### src/rtl/sr_arb_pkg.sv
// Shared types and constants for the SR latch arbiter.
// Imported by the top and the round-robin arbiter.
package sr_arb_pkg;

  typedef enum logic [2:0] {
    INIT_DRIVE,
    INIT_SETTLE,
    IDLE,
    DRIVE,
    SETTLE,
    CHECK,
    ACK
  } state_e;

  localparam logic OP_SET = 1'b1;
  localparam logic OP_CLR = 1'b0;

  localparam int SETTLE_CYCLES = 2;

endpackage

### src/rtl/sr_latch_arbiter_rr.sv
// Round-robin arbiter: first requester at or after the pointer.
// Purely combinational; the pointer lives in the caller.
module rr_arbiter #(
  parameter int NREQ = 4,
  parameter int IW   = (NREQ > 1) ? $clog2(NREQ) : 1
) (
  input  logic [NREQ-1:0] req_i,
  input  logic [IW-1:0]   ptr_i,
  input  logic            en_i,
  output logic [NREQ-1:0] gnt_o,
  output logic [IW-1:0]   idx_o
);

  logic          found;
  logic [IW:0]   pos;

  always_comb begin
    gnt_o = '0;
    idx_o = '0;
    found = 1'b0;
    pos   = '0;
    for (int i = 0; i < NREQ; i++) begin
      pos = {1'b0, ptr_i} + (IW+1)'(i);
      if (pos >= (IW+1)'(NREQ)) begin
        pos = pos - (IW+1)'(NREQ);
      end
      if (en_i && !found && req_i[pos[IW-1:0]]) begin
        found               = 1'b1;
        gnt_o[pos[IW-1:0]]  = 1'b1;
        idx_o               = pos[IW-1:0];
      end
    end
  end

endmodule

### src/rtl/sr_latch_arbiter.sv
// Shares one external SR latch between NREQ requesters,
// pulsing S/R, verifying Q and acknowledging round-robin.
module sr_latch_arbiter
  import sr_arb_pkg::*;
#(
  parameter int NREQ         = 4,
  parameter int PULSE_CYCLES = 2
) (
  input  logic            clk,
  input  logic            rst_n,
  input  logic [NREQ-1:0] req_valid,
  input  logic [NREQ-1:0] req_op,
  output logic [NREQ-1:0] req_ready,
  output logic            latch_s,
  output logic            latch_r,
  input  logic            latch_q,
  output logic            q_track,
  output logic            busy,
  output logic            err_mismatch
);

  localparam int IW   = (NREQ > 1) ? $clog2(NREQ) : 1;
  localparam int CMAX = (PULSE_CYCLES > SETTLE_CYCLES) ?
                        PULSE_CYCLES : SETTLE_CYCLES;
  localparam int CW   = $clog2(CMAX + 1);

  localparam logic [CW-1:0] P_C = CW'(PULSE_CYCLES);
  localparam logic [CW-1:0] S_C = CW'(SETTLE_CYCLES);
  localparam logic [IW-1:0] LAST = IW'(NREQ - 1);

  state_e          state_q;
  logic [CW-1:0]   cnt_q;
  logic [IW-1:0]   ptr_q;
  logic [IW-1:0]   ptr_d;
  logic [NREQ-1:0] gnt_q;
  logic [NREQ-1:0] ready_q;
  logic            s_q;
  logic            r_q;
  logic            q_track_q;
  logic            err_q;
  logic            q_meta_q;
  logic            q_sync_q;

  logic [NREQ-1:0] arb_gnt;
  logic [IW-1:0]   arb_idx;
  logic            arb_op;

  rr_arbiter #(
    .NREQ (NREQ),
    .IW   (IW)
  ) u_arb (
    .req_i (req_valid),
    .ptr_i (ptr_q),
    .en_i  (state_q == IDLE),
    .gnt_o (arb_gnt),
    .idx_o (arb_idx)
  );

  assign arb_op = req_op[arb_idx];
  assign ptr_d  = (arb_idx == LAST) ? '0 : arb_idx + IW'(1);

  always_ff @(posedge clk) begin
    if (!rst_n) begin
      state_q   <= INIT_DRIVE;
      cnt_q     <= '0;
      ptr_q     <= '0;
      gnt_q     <= '0;
      ready_q   <= '0;
      s_q       <= 1'b0;
      r_q       <= 1'b0;
      q_track_q <= 1'b0;
      err_q     <= 1'b0;
      q_meta_q  <= 1'b0;
      q_sync_q  <= 1'b0;
    end else begin
      q_meta_q <= latch_q;
      q_sync_q <= q_meta_q;
      ready_q  <= '0;
      unique case (state_q)
        INIT_DRIVE: begin
          if (cnt_q == P_C) begin
            r_q     <= 1'b0;
            cnt_q   <= CW'(1);
            state_q <= INIT_SETTLE;
          end else begin
            r_q   <= 1'b1;
            cnt_q <= cnt_q + CW'(1);
          end
        end
        INIT_SETTLE: begin
          if (cnt_q == S_C) begin
            cnt_q   <= '0;
            state_q <= IDLE;
          end else begin
            cnt_q <= cnt_q + CW'(1);
          end
        end
        IDLE: begin
          if (|req_valid) begin
            gnt_q <= arb_gnt;
            ptr_q <= ptr_d;
            // Latch already holds the requested value: skip the pulse.
            if (arb_op == q_track_q) begin
              ready_q <= arb_gnt;
              state_q <= ACK;
            end else begin
              q_track_q <= arb_op;
              s_q       <= (arb_op == OP_SET);
              r_q       <= (arb_op == OP_CLR);
              cnt_q     <= CW'(1);
              state_q   <= DRIVE;
            end
          end
        end
        DRIVE: begin
          if (cnt_q == P_C) begin
            s_q     <= 1'b0;
            r_q     <= 1'b0;
            cnt_q   <= CW'(1);
            state_q <= SETTLE;
          end else begin
            cnt_q <= cnt_q + CW'(1);
          end
        end
        SETTLE: begin
          if (cnt_q == S_C) begin
            cnt_q   <= '0;
            state_q <= CHECK;
          end else begin
            cnt_q <= cnt_q + CW'(1);
          end
        end
        CHECK: begin
          if (q_sync_q != q_track_q) begin
            err_q <= 1'b1;
          end
          ready_q <= gnt_q;
          state_q <= ACK;
        end
        ACK: begin
          state_q <= IDLE;
        end
        default: begin
          state_q <= INIT_DRIVE;
          cnt_q   <= '0;
          s_q     <= 1'b0;
          r_q     <= 1'b0;
        end
      endcase
    end
  end

  assign req_ready    = ready_q;
  assign latch_s      = s_q;
  assign latch_r      = r_q;
  assign q_track      = q_track_q;
  assign err_mismatch = err_q;
  assign busy         = (state_q != IDLE);

endmodule
### config.mk
export PLATFORM = ihp-sg13g2
export DESIGN_NAME = sr_latch_arbiter
export DESIGN_NICKNAME = d
export VERILOG_FILES = /design/src/rtl/sr_arb_pkg.sv /design/src/rtl/sr_latch_arbiter_rr.sv /design/src/rtl/sr_latch_arbiter.sv
export SDC_FILE = /design/constraint.sdc
export NUM_CORES = 1
export LEC_CHECK = 0
export BUFFER_PORTS_ARGS = -buffer_cell sg13g2_buf_2
export CORE_ASPECT_RATIO = 0.9
export CORE_MARGIN = 20
export CORE_UTILIZATION = 40
export DETAILED_ROUTE_END_ITERATION = 10
export SLEW_MARGIN = 20
export SYNTH_ARGS = -nofsm -noshare
export SYNTH_HDL_FRONTEND = slang
export SYNTH_SLANG_ARGS = --single-unit
### constraint.sdc
create_clock -name clk -period 2 [get_ports clk]
set_input_delay 0.2 -clock clk [delete_from_list [all_inputs] [get_ports clk]]
set_output_delay 0.2 -clock clk [all_outputs]
set_load 0.1 [all_outputs]
### ihp-sg13g2_excerpts/config.mk
# Excerpt of ihp-sg13g2/config.mk
# A value set with ?= is a default, which the design's own settings replace.
export DONT_USE_CELLS += \
sg13g2_lgcp_1 \
sg13g2_sighold \
sg13g2_slgcp_1 \
sg13g2_dfrbp_2
export CORE_MARGIN ?= 17.5
export PLACE_DENSITY ?= 0.65
export MIN_ROUTING_LAYER    ?= Metal2
export MAX_ROUTING_LAYER    ?= Metal5
### ihp-sg13g2_excerpts/tech.lef
# Excerpt of ihp-sg13g2/lef/sg13g2_tech.lef
LAYER Metal2
  TYPE ROUTING ;
  DIRECTION VERTICAL ;
  PITCH 0.48 ;
  WIDTH 0.20 ;
END Metal2
LAYER Metal3
  TYPE ROUTING ;
  DIRECTION HORIZONTAL ;
  PITCH 0.42 ;
  WIDTH 0.20 ;
END Metal3
LAYER Metal4
  TYPE ROUTING ;
  DIRECTION VERTICAL ;
  PITCH 0.48 ;
  WIDTH 0.20 ;
END Metal4
LAYER Metal5
  TYPE ROUTING ;
  DIRECTION HORIZONTAL ;
  PITCH 0.42 ;
  WIDTH 0.20 ;
END Metal5
# Excerpt of ihp-sg13g2/lef/sg13g2_stdcell.lef
SITE CoreSite
  CLASS CORE ;
  SIZE 0.48 BY 3.78 ;
END CoreSite
### ihp-sg13g2_excerpts/setRC.tcl
# Excerpt of ihp-sg13g2/setRC.tcl
# kohm/um and pF/um, for estimates until the routed wires are extracted.
set_layer_rc -layer Metal2 -resistance 2.53519E-03 -capacitance 1.69121E-04
set_layer_rc -layer Metal3 -resistance 1.54329E-03 -capacitance 1.82832E-04
set_layer_rc -layer Metal4 -resistance 6.31424E-04 -capacitance 1.66454E-04
set_layer_rc -layer Metal5 -resistance 6.84051E-04 -capacitance 8.57431E-05
set_wire_rc -signal -resistance 2.07259E-03 -capacitance 1.73072E-04
set_wire_rc -clock -resistance 2.48603E-03 -capacitance 1.44812E-04
### ihp-sg13g2_excerpts/cells.lib
/* An excerpt, not the whole library; the values are those that the flow read. Cells: for some kinds
   of gate, the type with the most instances after synthesis of run 1. It also covers part of the
   worst setup path after layout of run 1. Delay tables are given for some arcs of that path. Of an
   arc's conditions, only those that set its delay on the path are kept. Further tables are
   examples, with their first few index points only. Everything else is left out. */
/* ihp-sg13g2/lib/sg13g2_stdcell_typ_1p20V_25C.lib */
library (sg13g2_stdcell_typ_1p20V_25C) {
  delay_model : table_lookup;
  capacitive_load_unit (1,pf);
  leakage_power_unit : "1pW";
  time_unit : "1ns";
  voltage_unit : "1V";
  input_threshold_pct_fall : 50;
  input_threshold_pct_rise : 50;
  nom_temperature : 25;
  nom_voltage : 1.2;
  output_threshold_pct_fall : 50;
  output_threshold_pct_rise : 50;
  slew_lower_threshold_pct_fall : 20;
  slew_lower_threshold_pct_rise : 20;
  slew_upper_threshold_pct_fall : 80;
  slew_upper_threshold_pct_rise : 80;
  operating_conditions (sg13g2_stdcell_typ_1p20V_25C) {
    process : 1;
    temperature : 25;
    voltage : 1.2;
  }
  lu_table_template (TIMING_DELAY_7x7ds1) {
    variable_1 : input_net_transition;
    variable_2 : total_output_net_capacitance;
  }
  power_lut_template (passive_POWER_7x1ds1) {
    variable_1 : input_transition_time;
  }
  cell (sg13g2_a21o_1) {
    area : 12.7008;
    pin (X) {
      direction : "output";
      function : "((A1*A2)+B1)";
      timing () {
        related_pin : "A2";
        timing_sense : positive_unate;
        timing_type : combinational;
        when : "!B1";
        cell_fall (TIMING_DELAY_7x7ds1) {
          index_1 ("0.0186, 0.0966, 0.174, 0.3294, 0.6408, 1.263, 2.5074");
          index_2 ("0.001, 0.0234, 0.039, 0.0648, 0.108, 0.18, 0.3");
          values ( \
            "0.100553, 0.165033, 0.201213, 0.259171, 0.355489, 0.515701, 0.782203", \
            "0.131804, 0.196942, 0.23306, 0.291116, 0.387456, 0.548023, 0.814058", \
            "0.153553, 0.220067, 0.256482, 0.31468, 0.411171, 0.57123, 0.837844", \
            "0.18601, 0.25557, 0.292401, 0.350942, 0.447564, 0.607951, 0.87445", \
            "0.229472, 0.306266, 0.343796, 0.40263, 0.499519, 0.660145, 0.926723", \
            "0.282862, 0.371853, 0.412092, 0.472445, 0.56862, 0.728643, 0.996356", \
            "0.351107, 0.459021, 0.503041, 0.567354, 0.664991, 0.826321, 1.09324" \
          );
        }
      }
    }
    pin (A1) {
      direction : "input";
      capacitance : 0.00271758;
    }
    pin (A2) {
      direction : "input";
      capacitance : 0.00280734;
    }
    pin (B1) {
      direction : "input";
      capacitance : 0.00263163;
    }
  }
  cell (sg13g2_a21oi_1) {
    area : 9.072;
    cell_leakage_power : 114.477;
    pin (Y) {
      direction : "output";
      function : "!((A1*A2)+B1)";
    }
    pin (A1) {
      direction : "input";
      capacitance : 0.00301392;
    }
    pin (A2) {
      direction : "input";
      capacitance : 0.00304949;
    }
    pin (B1) {
      direction : "input";
      capacitance : 0.00287829;
    }
  }
  cell (sg13g2_dfrbpq_1) {
    area : 48.9888;
    cell_leakage_power : 510.516;
    pin (Q) {
      direction : "output";
      function : "IQ";
      timing () {
        related_pin : "CLK";
        timing_sense : non_unate;
        timing_type : rising_edge;
        cell_rise (TIMING_DELAY_7x7ds1) {
          index_1 ("0.0186, 0.0966, 0.174, 0.3294, 0.6408, 1.263, 2.5074");
          index_2 ("0.001, 0.0234, 0.039, 0.0648, 0.108, 0.18, 0.3");
          values ( \
            "0.156312, 0.221556, 0.264872, 0.336742, 0.456284, 0.655461, 0.98727", \
            "0.193883, 0.259702, 0.303134, 0.374646, 0.494267, 0.693571, 1.02603", \
            "0.219552, 0.28525, 0.328671, 0.400172, 0.519756, 0.718981, 1.05283", \
            "0.258003, 0.323679, 0.367198, 0.438686, 0.558207, 0.75734, 1.0894", \
            "0.313349, 0.378983, 0.422406, 0.494019, 0.613563, 0.812697, 1.14462", \
            "0.389671, 0.455303, 0.498808, 0.570266, 0.689911, 0.889149, 1.22102", \
            "0.492522, 0.55849, 0.601935, 0.673454, 0.793027, 0.992345, 1.32417" \
          );
        }
      }
    }
    pin (CLK) {
      direction : "input";
      capacitance : 0.00276968;
      internal_power () {
        rise_power (passive_POWER_7x1ds1) {
          index_1 ("0.0186, 0.0966");
          values ( \
            "0.0110468, 0.0106605" \
          );
        }
      }
    }
    pin (D) {
      direction : "input";
      capacitance : 0.00141962;
    }
    pin (RESET_B) {
      direction : "input";
      capacitance : 0.00508666;
    }
    ff (IQ,IQN) {
      clear : "RESET_B'";
      clocked_on : "CLK";
      next_state : "D";
    }
  }
  cell (sg13g2_nor2_1) {
    area : 7.2576;
    cell_leakage_power : 82.9235;
    pin (Y) {
      direction : "output";
      function : "!(A+B)";
    }
    pin (A) {
      direction : "input";
      capacitance : 0.00304068;
    }
    pin (B) {
      direction : "input";
      capacitance : 0.00291906;
    }
  }
  cell (sg13g2_nor2b_2) {
    area : 12.7008;
    pin (Y) {
      direction : "output";
      function : "!(A+!B_N)";
      timing () {
        related_pin : "B_N";
        timing_sense : positive_unate;
        timing_type : combinational;
        cell_rise (TIMING_DELAY_7x7ds1) {
          index_1 ("0.0186, 0.0966, 0.174, 0.3294, 0.6408, 1.263, 2.5074");
          index_2 ("0.001, 0.0468, 0.078, 0.1296, 0.216, 0.36, 0.6");
          values ( \
            "0.0785573, 0.213982, 0.30378, 0.452294, 0.700361, 1.11411, 1.80351", \
            "0.116584, 0.252127, 0.34221, 0.490906, 0.739416, 1.15316, 1.84362", \
            "0.14183, 0.278166, 0.368214, 0.51686, 0.765546, 1.17908, 1.86885", \
            "0.178896, 0.316831, 0.406917, 0.555457, 0.803968, 1.21797, 1.90772", \
            "0.230183, 0.372619, 0.462722, 0.611102, 0.859727, 1.27363, 1.96328", \
            "0.299348, 0.451771, 0.541562, 0.690273, 0.938432, 1.35275, 2.04218", \
            "0.39223, 0.563752, 0.653312, 0.801278, 1.05065, 1.46385, 2.15312" \
          );
        }
      }
    }
    pin (A) {
      direction : "input";
      capacitance : 0.00567165;
    }
    pin (B_N) {
      direction : "input";
      capacitance : 0.00268047;
    }
  }
  cell (sg13g2_o21ai_1) {
    area : 9.072;
    cell_leakage_power : 126.64;
    pin (Y) {
      direction : "output";
      function : "!((A1+A2)*B1)";
    }
    pin (A1) {
      direction : "input";
      capacitance : 0.00337155;
    }
    pin (A2) {
      direction : "input";
      capacitance : 0.0033406;
    }
    pin (B1) {
      direction : "input";
      capacitance : 0.00320963;
    }
  }
}
; ---- Yosys cells after proc, flatten, opt, wreduce, memory -nomap -nowiden
; Cells that the tools add are included.
[totals]
regBits = 21
in_bits = 11
out_inout_bits = 9
wordCells = 143
[op_classes]
add_sub_neg = 9
n_lt_le_gt_ge = 13
eq_ne = 17
mux = 57
n_bitwise = 8
n_reduce_logical = 28
[op_table]
columns = op, n
row1 = $mux W2, 13
row2 = $mux W4, 6
row3 = $pmux W3 S7, 1
row4 = $mux W1, 18
row5 = $mux W3, 6
row6 = $lt A2 B3 Y1 const B, 5
row7 = $ne A2 B2 Y1 const B, 6
row8 = $or A4 B4 Y4, 3
row9 = $logic_and A1 B1 Y1, 11
row10 = $bmux W1 S2, 5
row11 = $eq A3 B3 Y1 const B, 3
row12 = $ge A3 B3 Y1 const B, 3
row13 = $demux W1 S2, 4
row14 = $ge A2 B1 Y1 const B, 4
row15 = $pmux W2 S4, 1
row16 = $pmux W4 S2, 1
row17 = $reduce_and A4 Y1, 2
row18 = $reduce_or A4 Y1, 2
row19 = $sub A2 B1 Y2 const B, 4
row20 = $add A2 B2 Y3 const B, 2
row21 = $eq A3 B2 Y1 const B, 2
row22 = $reduce_and A3 Y1, 2
row23 = $reduce_or A2 Y1, 3
row24 = $not A1 Y1, 5
row25 = other kinds (15), 20

; ---- Longest topological paths before layout
; Gate-level depths: netlist of run 1.
[depth]
ltp_word = 24
depth_mapped = 9
depth_no_buf = 8

; ---- Hierarchy
; Synthesis of run 1 repeated with hierarchy kept, for this count alone.
[unflattened]
cells_unflattened = 160
hier_area_um2 = 2331.4
[modules_own_cells]
columns = mod, instances, cells_each, area_per_inst_um2, seq_area_each_um2
row1 = sr_latch_arbiter, 1, 126, 2012.1, 1028.8
row2 = rr_arbiter, 1, 34, 319.3, 0.0

; ---- Worst setup path after synthesis of run 1
; Ideal clock, no wire load.
[synth_timing]
kind = reg2reg
from = register state_q[1]
to = register cnt_q[1]
setup_ns = 0.119
arrival_ns = 1.664
t_required_ns = 1.881
path_slack_ns = 0.217
path_stages_with_launch = 10
n_path_buf = 1
synth_period_minus_slack_ns = 1.783
cell_sequence = dfrbpq_1 > buf_8 > nor2b_2 > nor2b_2 > inv_1 > nor4_2 > a221oi_1 > nand3_1 > a21o_1 > a21o_1
[synth_via]
elab_chain_cells = 20
elab_cells_between_ends = 35
cone_classes = 9 x eq/ne / 10 x mux / 1 x bitwise / 15 x reduce/logical
[synth_rtl]
columns = item, line
row1 = start: declaration, sr_latch_arbiter.sv:31  ; state_e state_q;
row2 = start signal: assignment, sr_latch_arbiter.sv:64  ; state_q <= INIT_DRIVE;
row3 = start signal: assignment, sr_latch_arbiter.sv:84  ; state_q <= INIT_SETTLE;
row4 = start signal: assignment, sr_latch_arbiter.sv:93  ; state_q <= IDLE;
row5 = $eq A3 B2 Y1, "sr_latch_arbiter.sv:54, sr_latch_arbiter.sv:79"
row6 = $logic_and A1 B1 Y1, sr_latch_arbiter_rr.sv:27  ; if (en_i && !found && req_i[pos[IW-1:0]]) begin
row7 = $mux W1, sr_latch_arbiter_rr.sv:27
row8 = $logic_not A1 Y1, sr_latch_arbiter_rr.sv:27
row9 = $logic_and A1 B1 Y1 (2 in series), sr_latch_arbiter_rr.sv:27
row10 = $mux W1, sr_latch_arbiter_rr.sv:27
row11 = $logic_not A1 Y1, sr_latch_arbiter_rr.sv:27
row12 = $logic_and A1 B1 Y1 (2 in series), sr_latch_arbiter_rr.sv:27
row13 = $mux W1, sr_latch_arbiter_rr.sv:27
row14 = $logic_not A1 Y1, sr_latch_arbiter_rr.sv:27
row15 = $logic_and A1 B1 Y1 (2 in series), sr_latch_arbiter_rr.sv:27
row16 = $mux W2, sr_latch_arbiter_rr.sv:27
row17 = $bmux W1 S2, sr_latch_arbiter.sv:59  ; assign arb_op = req_op[arb_idx];
row18 = $mux W1 (not written as such), sr_latch_arbiter.sv:59
row19 = $eq A1 B1 Y1, sr_latch_arbiter.sv:103  ; if (arb_op == q_track_q) begin
row20 = $ne A2 B2 Y1 (no line), -
row21 = $reduce_and A3 Y1 (no line), -
row22 = end signal: assignment, sr_latch_arbiter.sv:95  ; cnt_q <= cnt_q + CW'(1);
row23 = end signal: assignment, sr_latch_arbiter.sv:122  ; cnt_q <= cnt_q + CW'(1);
row24 = end signal: assignment, sr_latch_arbiter.sv:130  ; cnt_q <= cnt_q + CW'(1);
row25 = end: declaration, sr_latch_arbiter.sv:32  ; logic [CW-1:0] cnt_q;
; Several ways; a longest one is shown, not always the timed one. The select of a mux whose other input is x is not followed.
; A chain may end at the register's enable or synchronous reset.

; ---- Final worst setup path of run 1
[layout_timing]
from = register state_q[1]
to = register state_q[0]
[layout_via]
elab_chain_cells = 21
elab_cells_between_ends = 36
cone_classes = 12 x eq/ne / 12 x mux / 12 x reduce/logical
[layout_rtl]
columns = item, line
row1 = $eq A3 B2 Y1, "sr_latch_arbiter.sv:54, sr_latch_arbiter.sv:79"
row2 = $logic_and A1 B1 Y1, sr_latch_arbiter_rr.sv:27
row3 = $mux W1, sr_latch_arbiter_rr.sv:27
row4 = $logic_not A1 Y1, sr_latch_arbiter_rr.sv:27
row5 = $logic_and A1 B1 Y1 (2 in series), sr_latch_arbiter_rr.sv:27
row6 = $mux W1, sr_latch_arbiter_rr.sv:27
row7 = $logic_not A1 Y1, sr_latch_arbiter_rr.sv:27
row8 = $logic_and A1 B1 Y1 (2 in series), sr_latch_arbiter_rr.sv:27
row9 = [2 not listed], -
row10 = $logic_and A1 B1 Y1 (2 in series), sr_latch_arbiter_rr.sv:27
row11 = $mux W2, sr_latch_arbiter_rr.sv:27
row12 = $bmux W1 S2, sr_latch_arbiter.sv:59
row13 = $mux W1 (not written as such), sr_latch_arbiter.sv:59
row14 = $eq A1 B1 Y1, sr_latch_arbiter.sv:103
row15 = $mux W3, sr_latch_arbiter.sv:103
row16 = $mux W3, sr_latch_arbiter.sv:99  ; if (|req_valid) begin
row17 = $pmux W3 S7, sr_latch_arbiter.sv:79  ; unique case (state_q)
; Several ways; a longest one is shown, not always the timed one. The select of a mux whose other input is x is not followed.

; ---- The excerpt's cells in the synthesized netlist of run 1
[synth_cells_by_type]
columns = lib_cell, n, area_um2
row1 = dfrbpq_1, 21, 1028.8
row2 = a21oi_1, 21, 190.5
row3 = nor2_1, 21, 152.4
row4 = o21ai_1, 18, 163.3
row5 = a21o_1, 5, 63.5
row6 = nor2b_2, 2, 25.4
row7 = types not in the excerpt (24), 106, 999.6
row8 = total, 194, 2623.5

; ---- Worst setup path after layout of run 1, arc by arc
; With extracted wires. A load is pins plus wire; the timer also models wire resistance, so a delay can differ from the table's value at that load.
[layout_launch]
kind = reg2reg
launch_clk_at_ns = 0.1919
[layout_path_arcs]
columns = lib_cell, arc, edges, input_wire_delay_ns, in_slew_ns, fanout, output_load_pF, arc_delay_ns
row1 = dfrbpq_1, CLK->Q, rise->rise, 0.0000, 0.0460, 6, 0.0240, 0.2364
row2 = nor2b_2, B_N->Y, rise->rise, 0.0001, 0.1034, 5, 0.0209, 0.1775
row3 = nor2b_2, B_N->Y, rise->rise, 0.0001, 0.1105, 7, 0.0358, 0.2239
row4 = nand2b_2, B->Y, rise->fall, 0.0006, 0.1628, 1, 0.0044, 0.0690
row5 = a221oi_1, A2->Y, fall->rise, 0.0000, 0.0496, 5, 0.0198, 0.2983
row6 = nand3_1, B->Y, rise->fall, 0.0003, 0.3021, 5, 0.0182, 0.2565
row7 = a21o_1, A2->X, fall->fall, 0.0001, 0.2035, 3, 0.0152, 0.2022
row8 = o21ai_1, A1->Y, fall->rise, 0.0001, 0.0650, 1, 0.0041, 0.1058
[layout_capture]
arrival_ns = 1.7630
t_required_ns = 2.0627
path_slack_ns = 0.2998

==> results of run 1 <==
[cell type report]
class                           count  share of cell area (%)
Inverter                           15                   2.712
Timing Repair Buffer               28                   7.896
Tie cell                           21                   5.063
Sequential cell                    21                   34.18
Clock inverter                      3                  0.5425
Clock buffer                        5                   2.411
Multi-Input combinational cell    148                   47.20
[layout by cell type (no fill, tap or decap)]
master,n
sg13g2_nor2b_1,4
sg13g2_o21ai_1,18
sg13g2_nand2b_2,1
sg13g2_nand4_1,2
sg13g2_buf_4,5
sg13g2_a21o_1,5
sg13g2_nand3b_1,4
sg13g2_xnor2_1,1
sg13g2_nand2_1,18
sg13g2_a221oi_1,4
sg13g2_xor2_1,2
sg13g2_nor4_1,2
sg13g2_dfrbpq_1,21
sg13g2_and4_1,2
sg13g2_tiehi,21
sg13g2_a22oi_1,3
sg13g2_a21oi_1,21
sg13g2_nor2_1,21
sg13g2_mux2_1,2
sg13g2_nand2b_1,6
sg13g2_nor4_2,1
sg13g2_buf_2,19
sg13g2_buf_1,9
sg13g2_nor3_1,6
sg13g2_and3_1,3
sg13g2_or2_1,3
sg13g2_inv_1,18
sg13g2_nor2b_2,2
sg13g2_and2_1,10
sg13g2_nand3_1,7
[worst paths after layout]
kind / from / endpoint / slack [ns] / depth (start not counted)
setup reg to reg: state_q[1] / state_q[0] / 0.30 / 7
hold reg to reg: q_meta_q / q_sync_q / 0.27 / 1
setup / recovery: state_q[1] / state_q[0] / 0.30 / 7
hold / removal: latch_q / q_meta_q / 0.16 / 2
[sequential cells by signal, summed over array words and instances (netlist names)]
name,cells
ptr_q,2
latch_s,1
q_sync_q,1
state_q,3
req_ready,4
gnt_q,4
cnt_q,2
err_mismatch,1
latch_r,1
q_track,1
q_meta_q,1
[through the flow]
stage               instances  instance area (µm²)  hold WS, ns
detailed placement        233                 2921       0.2574
global placement          233                 2921       0.2551
CTS                       241                 3010       0.1535
finish                    241                 3010       0.1615
global route              241                 3010       0.1464
floorplan                 214                 2769       0.2490
[power breakdown]
group          switching (W)  total (W)  internal, W
clock              0.0000971   0.000194    0.0000966
combinational      0.0000941   0.000151    0.0000572
sequential         0.0000134   0.000608     0.000594
total               0.000205   0.000953     0.000748
[metal layers]
layer / share of wire (%) / up-vias / GRT usage, %
Metal1: - / 750 / -
Metal2: 49 / 619 / 11.43
Metal3: 50 / 24 / 8.095
Metal4: 1.1 / 0 / 0
Metal5: 0 / - / 0
[worst max-delay path, delay by kind of cell (launching register included)]
family           cells  cell delay, ns
AND/OR/NAND/NOR      4            0.73
flip-flops           1            0.24
AO/OA/AOI/OAI        3            0.61
[cells by family after synthesis]
kind of cell / Yosys count
simple gates: 92
xor+xnor: 3
compound gates: 51
buf+inv: 24
flops: 21
mux: 2
other cells: 1
==> run_results.csv, run 1 <==
group,metric,value,unit
layout,final.fill_count,387,
critical_path,worst_setup_ep_type,"flip-flop",
sta,worst_pin_slew,0.3338,ns
sta,number_of_max_fanout_violations_in_the_final_report,0,
layout,layout-drive-gt1-share,11.62,%
critical_path,path_cells,"nor2b_2, nor2b_2, nand2b_2, a221oi_1, nand3_1, a21o_1, o21ai_1",
run_status,result_of_the_run,"finished clean",
power,power_density,316.5,nW/µm²
route,metal2Wirelength,2341,µm
route,drcViolationCount,0,
die,initial_utilization,43.00,%
clocking,cts-buffers-inserted,5,
die,dieHeight,116.8,µm
die,rows,19,
logic_synthesis,avg_cell_area_syn,13.52,µm²
placement,dp_hpwl,3781,µm
worst_hold_path,worstHoldPathType,"input port to flip-flop",
sta,hold_violations,0,
layout,area_delta_synth_final,14.73,%
route,wl_metal4,50,µm
layout,multi_input_gate_area,1421,µm²
sta,final.period_utilization,85.01,%
layout,nets,251,
power,finalPower,0.0009528,W
grt,grt_antenna_before_repair,0,
logic_synthesis,yosys_most_used_dff,"sg13g2_dfrbpq_1",
layout,regArea,1029,µm²
placement,gpl.final_weighted_congestion,0.4932,
sta,final_max_slew_viol_count,0,
job,drv.max_cap_violation_count,0,
clocking,clk_root_buffer_cell,"sg13g2_buf_4",
grt,first_pass_grt_wire_length,8157,µm
die,die_area,14650,µm²
die,top_level_ports,20,
grt,grt_start_max_net_pins,9,
logic_synthesis,yosys_register_bits,21,
die,tap-cell-count,0,
critical_path,startpoint_type,"flip-flop",
critical_path,critPathKind,"flip-flop to flip-flop",
logic_synthesis,ys_seq_area_share,39.21,%
die,die-width,125.4,µm
placement,dp_worst_setup_slack,0.3387,ns
grt,grt.total_usage,4.786,%
route,detail_route.iter0.violations,55,
clocking,ctsResizeCount,0,
sta,setup-tns-final,0,ns
power,total_leakage_power,199.4,nW
logic_synthesis,postSynthCellCount,194,
clocking,cts.repair_timing.setup_buffer_count,0,
placement,numPortBuffers,19,
logic_synthesis,yosys-top-cells-area,"sg13g2_dfrbpq_1, sg13g2_a21oi_1, sg13g2_o21ai_1, sg13g2_nor2_1, sg13g2_nand2_1",
critical_path,crit_top_cell,"sg13g2_nor2b_2",
clocking,ctsHtreeMaxLevel,2,
power,ir_worst_vdd,0.002609,V
logic_synthesis,synth_comb_area_leader,"simple AND/OR/NAND/NOR gates",
logic_synthesis,simple_gate_portion_of_the_synthesized_area,31.74,%
critical_path,worst-endpoint-arrival,1.76,ns
logic_synthesis,synth.cells.most_frequent,"sg13g2_a21oi_1, sg13g2_dfrbpq_1, sg13g2_nor2_1",
clocking,clkTransAtPathRegs,0.05,ns
route,post_drt_wl_per_cell,19.75,µm
sta,unrepaired_setup_endpoints_after_global_routing,"false",
logic_synthesis,share_of_the_synthesized_area_in_compound_gates_ao_oa_aoi_oai,19.36,%
critical_path,critical_path.slowest_cell,"sg13g2_a221oi_1",
grt,globalRouteOverflowTotal,0,
logic_synthesis,yosys-mux-area-fraction,1.383,%
route,number_of_iterations_in_the_first_detailed_routing_pass,5,
critical_path,required,2.06,ns
clocking,cts_hold_repair.buffers,0,
logic_synthesis,post-synth-top-area-cell,"sg13g2_dfrbpq_1",
clocking,clk_path_buf_depth,2,
critical_path,critical_path.max_fanout,7,
clocking,tritoncts,"done",
sta,period_minus_slack,1.700,ns
die,core,6102,µm²
sta,slew_headroom,86.69,%
layout,finish.utilization,49.33,%
sta,final_setup_violating_endpoints,0,
logic_synthesis,synth_xor_area_share,1.660,%
route,route.vias.total,1393,
clocking,clock_network_latency_to_the_later_pin_of_the_worst_skew_pair,0.19,ns
clocking,clock-sinks,21,
route,wl,4760,µm
grt,via_count_of_the_first_global_routing_pass,1484,
sta,timing.final.ws_setup,0.2998,ns
route,vias_per_inst,5.780,
logic_synthesis,syn_area,2624,µm²
layout,antennaDiodeCount,0,
logic_synthesis,netlist-cell-type-count,30,
route,route.metal3.wl,2368,µm
sta,worst_setup_skew_after_layout,0.006070,ns
critical_path,max_stage_delay,0.30,ns
logic_synthesis,synth_top_cell_area_share,39.21,%
logic_synthesis,yosysWarnings,1,
sta,clock.fmax,588.2,MHz
route,ant_nets,0,
Power figures use the tool's default switching activity.
==> run 2: changes to the inputs <==
--- a/config.mk
+++ b/config.mk
@@ -10,6 +10,7 @@
 export CORE_MARGIN = 20
 export CORE_UTILIZATION = 40
 export DETAILED_ROUTE_END_ITERATION = 10
+export REMOVE_ABC_BUFFERS = 1
 export SLEW_MARGIN = 20
 export SYNTH_ARGS = -nofsm -noshare
 export SYNTH_HDL_FRONTEND = slang
==> run_results.csv, run 2 (synthesized netlist as in run 1, its figures left out) <==
group,metric,value,unit
run_status,result_of_the_run,"finished clean",
layout,commonest_cells_after_routing_fill_and_taps_aside,"sg13g2_nor2_1, sg13g2_a21oi_1, sg13g2_dfrbpq_1, sg13g2_tiehi, sg13g2_buf_2",
power,p_int,0.0007479,W
route,post_drt_wl_per_cell,19.45,µm
sta,unrepaired_setup_endpoints_after_global_routing,"false",
sta,fin_worst_hold_slack,0.1582,ns
clocking,tritoncts,"done",
clocking,clock_network_latency_to_the_later_pin_of_the_worst_skew_pair,0.19,ns
grt,globalRouteOverflowTotal,0,
critical_path,crit_top_cell,"sg13g2_nor2b_2",
placement,dp_hpwl,3684,µm
power,power_density,317.0,nW/µm²
layout,nets,251,
layout,final-instance-count-excl-fill,241,
die,tap-cell-count,0,
layout,finish.utilization,49.33,%
layout,multi_input_gate_area,1421,µm²
power,ir_worst_vdd,0.001966,V
route,detail_route.iter0.violations,103,
critical_path,max_stage_delay,0.30,ns
critical_path,path_cells,"nor2b_2, nor2b_2, nand2b_2, a221oi_1, nand3_1, a21o_1, o21ai_1",
grt,via_count_of_the_first_global_routing_pass,1444,
sta,final_max_slew_viol_count,0,
die,die_area,14650,µm²
die,initial_utilization,43.00,%
clocking,clock-sinks,21,
power,total_leakage_power,199.4,nW
critical_path,worst_setup_ep_type,"flip-flop",
sta,worst_setup_skew_after_layout,0.007287,ns
clocking,cts_hold_repair.buffers,0,
critical_path,critical_path.slowest_cell,"sg13g2_a221oi_1",
grt,grt_start_max_net_pins,9,
placement,dpl.cell_count,233,
clocking,cts.repair_timing.setup_buffer_count,0,
power,netSwitchingPower,0.0002060,W
die,dieHeight,116.8,µm
layout,antennaDiodeCount,0,
route,wl,4688,µm
power,pwr-share-clk,20.4,%
clocking,clkTransAtPathRegs,0.05,ns
route,drcViolationCount,0,
power,proportion_of_power_drawn_by_combinational_gates,15.8,%
route,route.vias.total,1395,
route,ant_nets,0,
grt,grt_antenna_before_repair,0,
clocking,clk_path_buf_depth,2,
critical_path,required,2.07,ns
route,vias_per_inst,5.788,
layout,regArea,1029,µm²
sta,setup-tns-final,0,ns
power,sw_frac_of_total,21.59,%
grt,first_pass_grt_wire_length,7812,µm
layout,layout-drive-gt1-share,11.62,%
layout,area_delta_synth_final,14.73,%
clocking,clk_root_buffer_cell,"sg13g2_buf_4",
layout,final.fill_count,384,
critical_path,critPathKind,"flip-flop to flip-flop",
die,core,6102,µm²
clocking,cts-buffers-inserted,5,
power,share_seq_of_total_power,63.8,%
sta,period_minus_slack,1.684,ns
power,finalPower,0.0009541,W
sta,worst_pin_slew,0.3226,ns
die,die-width,125.4,µm
critical_path,worst-endpoint-arrival,1.75,ns
grt,grt.total_usage,4.613,%
die,rows,19,
placement,gpl.final_weighted_congestion,0.4998,
sta,hold_violations,0,
sta,final.period_utilization,84.20,%
critical_path,startpoint_type,"flip-flop",
die,top_level_ports,20,
sta,slew_headroom,87.14,%
placement,numPortBuffers,19,
sta,number_of_max_fanout_violations_in_the_final_report,0,
clocking,ctsResizeCount,0,
critical_path,critical_path.max_fanout,7,
route,number_of_iterations_in_the_first_detailed_routing_pass,4,
worst_hold_path,worstHoldPathType,"input port to flip-flop",
job,drv.max_cap_violation_count,0,
sta,clock.fmax,593.8,MHz
clocking,ctsHtreeMaxLevel,2,
sta,final_setup_violating_endpoints,0,
## run 2: cell counts in the layout (fill, tap and decap cells not counted)
Identical to the previous run, type by type.
## run 2: final timing paths
path	cells after the start	startpoint	endpoint	slack, ns
worst max-delay path	7	state_q[1]	state_q[0]	0.32
worst max register to register	7	state_q[1]	state_q[0]	0.32
worst min register to register	1	q_meta_q	q_sync_q	0.27
worst min-delay path	2	latch_q	q_meta_q	0.16
## run 2: area by class of cell
type                    count  share of cell area, %
tie cells                  21                  5.063
inverters                  15                  2.712
repair buffers             28                  7.896
multi-input cells         148                  47.20
clock inverters             3                 0.5425
flip-flops and latches     21                  34.18
clock buffers               5                  2.411
## run 2: metal layers
metal   vias to the layer above  GRT usage [%]  routed length (µm)
Metal4                        0              0                 108
Metal5                        -              0                   0
Metal2                      621          10.25                2188
Metal3                       25          8.386                2391
Metal1                      749              -                   -
## run 2: stage by stage
step / instance area (µm²) / setup slack (ns)
2_1_floorplan: 2684 / 0.1808
3_3_place_gp: 2921 / 0.3478
3_5_place_dp: 2921 / 0.3176
4_1_cts: 3010 / 0.3020
5_1_grt: 3010 / 0.1472
6_report: 3010 / 0.3159
## run 2: critical path: cells and delay by family (launching register included)
family           cells  cell delay, ns
AND/OR/NAND/NOR      4            0.72
AO/OA/AOI/OAI        3            0.59
flip-flops           1            0.24
## run 2: power groups by stage
stage,Sequential (W),Combinational (W),Clock [W]
2_1_floorplan,0.000635,0.0000877,0
6_report,0.000608,0.000151,0.000195
3_5_place_dp,0.000616,0.000149,0
5_1_grt,0.000610,0.000166,0.000219
4_1_cts,0.000608,0.000149,0.000203
3_3_place_gp,0.000616,0.000150,0
==> run 3: changes to the inputs <==
--- a/config.mk
+++ b/config.mk
@@ -5,6 +5,7 @@
 export SDC_FILE = /design/constraint.sdc
 export NUM_CORES = 1
 export LEC_CHECK = 0
+export ABC_AREA = 1
 export BUFFER_PORTS_ARGS = -buffer_cell sg13g2_buf_2
 export CORE_ASPECT_RATIO = 0.9
 export CORE_MARGIN = 20
==> constraint.sdc (replaced) <==
create_clock -name clk -period 1.5 [get_ports clk]
set_input_delay 0.15 -clock clk [delete_from_list [all_inputs] [get_ports clk]]
set_output_delay 0.15 -clock clk [all_outputs]
set_load 0.1 [all_outputs]
==> run_results.csv, run 3 <==
group,metric,value,unit
sta,final_setup_violating_endpoints,10,
logic_synthesis,yosys_register_bits,21,
sta,fin_worst_hold_slack,0.1000,ns
clocking,clkTransAtPathRegs,0.04,ns
die,rows,19,
sta,period_minus_slack,1.773,ns
grt,grt_antenna_before_repair,0,
logic_synthesis,yosysWarnings,1,
die,die-width,124.8,µm
grt,grt.total_usage,5.309,%
layout,finish.utilization,57.75,%
critical_path,required,1.57,ns
worst_hold_path,hold_start,"latch_q",
clocking,cts-buffers-inserted,5,
sta,slew_headroom,88.41,%
critical_path,critical_path.max_fanout,8,
sta,setup-tns-final,-2.278,ns
grt,globalRouteOverflowTotal,0,
layout,antennaDiodeCount,0,
route,route.vias.total,1520,
layout,area_delta_synth_final,35.32,%
sta,clock.fmax,563.9,MHz
power,power_density,428.4,nW/µm²
placement,numPortBuffers,19,
sta,worst_setup_skew_after_layout,0.003726,ns
layout,final.fill_count,371,
route,route.metal3.wl,2463,µm
die,core,6067,µm²
clocking,tritoncts,"done",
route,ant_nets,0,
clocking,ctsHtreeMaxLevel,2,
route,number_of_iterations_in_the_first_detailed_routing_pass,4,
die,initial_utilization,42.67,%
die,dieHeight,116.3,µm
logic_synthesis,syn_area,2589,µm²
clocking,clk_root_buffer_cell,"sg13g2_buf_4",
route,wl_metal4,95,µm
logic_synthesis,ys_seq_area_share,39.73,%
layout,layout-drive-gt1-share,21.50,%
run_status,violations,"setup timing",
critical_path,max_stage_delay,0.24,ns
logic_synthesis,yosys_most_used_dff,"sg13g2_dfrbpq_1",
sta,final.period_utilization,118.2,%
run_status,result_of_the_run,"finished with violations",
sta,worst_pin_slew,0.2906,ns
logic_synthesis,postSynthCellCount,202,
die,tap-cell-count,0,
logic_synthesis,yosys-top-cells-area,"sg13g2_dfrbpq_1, sg13g2_nand2_1, sg13g2_a21oi_1, sg13g2_nand3_1, sg13g2_nor2_1",
sta,unrepaired_setup_endpoints_after_global_routing,"true",
critical_path,worst_setup_ep_type,"flip-flop",
critical_path,path_cells,"inv_4, nand2_2, nand3_1, a21oi_2, nand3b_1, buf_4, nand2_2, nand2_2, nand2_2, nand2_2, nand3_1, nand3_1, nand3_1, buf_4, nand3_1, nand2_1, nor2b_1",
route,vias_per_inst,4.951,
route,metal2Wirelength,2889,µm
critical_path,r2r_setup_slack,-0.27,ns
logic_synthesis,synthMostInstantiatedCell,"sg13g2_nand2_1",
route,post_drt_wl_per_cell,17.75,µm
logic_synthesis,synth_top_cell_area_share,39.73,%
worst_hold_path,worstHoldPathType,"input port to flip-flop",
layout,nets,317,
grt,first_pass_grt_wire_length,8848,µm
sta,timing.final.ws_setup,-0.2735,ns
route,drcViolationCount,0,
logic_synthesis,synth.cells.most_frequent,"sg13g2_nand2_1, sg13g2_inv_1, sg13g2_dfrbpq_1",
die,top_level_ports,20,
layout,layout_commonest_cell,"sg13g2_buf_1",
logic_synthesis,netlist-cell-type-count,26,
critical_path,r2r_start,"ptr_q[0]",
clocking,clock_network_latency_to_the_later_pin_of_the_worst_skew_pair,0.19,ns
clocking,clk_path_buf_depth,2,
job,drv.max_cap_violation_count,0,
placement,dp_worst_setup_slack,-0.3013,ns
critical_path,path_delay_family,"simple AND/OR/NAND/NOR gates",
layout,regArea,1032,µm²
critical_path,worst-endpoint-arrival,1.85,ns
placement,dp_hpwl,4155,µm
critical_path,critical_path.slowest_cell,"sg13g2_dfrbpq_2",
logic_synthesis,avg_cell_area_syn,12.82,µm²
placement,gpl.final_weighted_congestion,0.4985,
layout,commonest_cells_after_routing_fill_and_taps_aside,"sg13g2_buf_1, sg13g2_nand2_1, sg13g2_inv_1, sg13g2_tiehi",
power,ir_worst_vdd,0.002908,V
placement,dpl.cell_count,284,
grt,grt_start_max_net_pins,9,
layout,final-instance-count-excl-fill,307,
sta,final_max_slew_viol_count,0,
route,wl,5449,µm
layout,multi_input_gate_area,1386,µm²
critical_path,critPathKind,"flip-flop to flip-flop",
clocking,clock-sinks,21,
die,die_area,14520,µm²
logic_synthesis,post-synth-top-area-cell,"sg13g2_dfrbpq_1",
sta,hold_violations,0,
critical_path,timing.critical_path.buf_inv,3,
sta,number_of_max_fanout_violations_in_the_final_report,0,
power,total_leakage_power,170.0,nW
critical_path,startpoint_type,"flip-flop",
critical_path,startpoint,"ptr_q[0]",
route,detail_route.iter0.violations,65,
grt,via_count_of_the_first_global_routing_pass,1559,
==> run 3: worst reg2reg max path: cells and delay by family, from the launching register on <==
kind                   cells  stage delay, ns
AOI/OAI and AO/OA          1            0.14
buffers and inverters      3            0.27
and+or+nand+nor           13            1.02
DFF                        1            0.24
==> run 3: path summary, 6_finish.rpt <==
| path | cells past startpoint | to |
|---|---|---|
| max | 17 | cnt_q[1] |
| min | 3 | q_meta_q |
| max reg2reg | 17 | cnt_q[1] |
| min reg2reg | 2 | err_mismatch |
==> run 3: through the flow <==
stage / cell area [µm²] / power, W
2_1_floorplan: 2673 / 0.001075
3_3_place_gp: 3188 / 0.001191
3_5_place_dp: 3188 / 0.001193
4_1_cts: 3440 / 0.001487
5_1_grt: 3504 / 0.001586
6_report: 3504 / 0.001501
==> run 3: cells by family (layout without fill, tap and decap cells) <==
group,count (synthesis),count (layout),share of synthesized area (%)
AO/OA/AOI/OAI,28,28,10.86
XOR/XNOR,3,3,1.682
buffers and inverters,31,116,9.390
flip-flops,21,21,39.73
other,1,21,0.2803
AND/OR/NAND/NOR,118,118,38.05
==> run 3: what timing repair did <==
| item | in CTS | in global routing |
|---|---|---|
| setup endpoints to repair | 11 | 16 |
| setup buffers | 15 | 8 |
| gates resized for setup | 15 | 10 |
| pin swaps | 13 | 16 |
| hold buffers | 0 | 0 |
| hold endpoints to repair | 0 | 0 |
==> run 3: layer usage <==
layer	part of all wire, %	global-route usage [%]
Metal2	53	13.26
Metal3	45	8.540
Metal4	1.7	0
Metal5	0	0
==> run 3: cell type report <==
type	count	share of cell area, %
clock buffers	5	2.071
clock inverters	3	0.4661
inverters	28	5.386
multi-input cells	149	39.56
flip-flops and latches	21	29.47
tie cells	21	4.350
repair buffers	80	18.69
==> run 3: where the power goes <==
part / internal (W) / switching (W)
combinational: 0.000158 / 0.000235
sequential: 0.000819 / 0.0000272
clock: 0.000129 / 0.000132
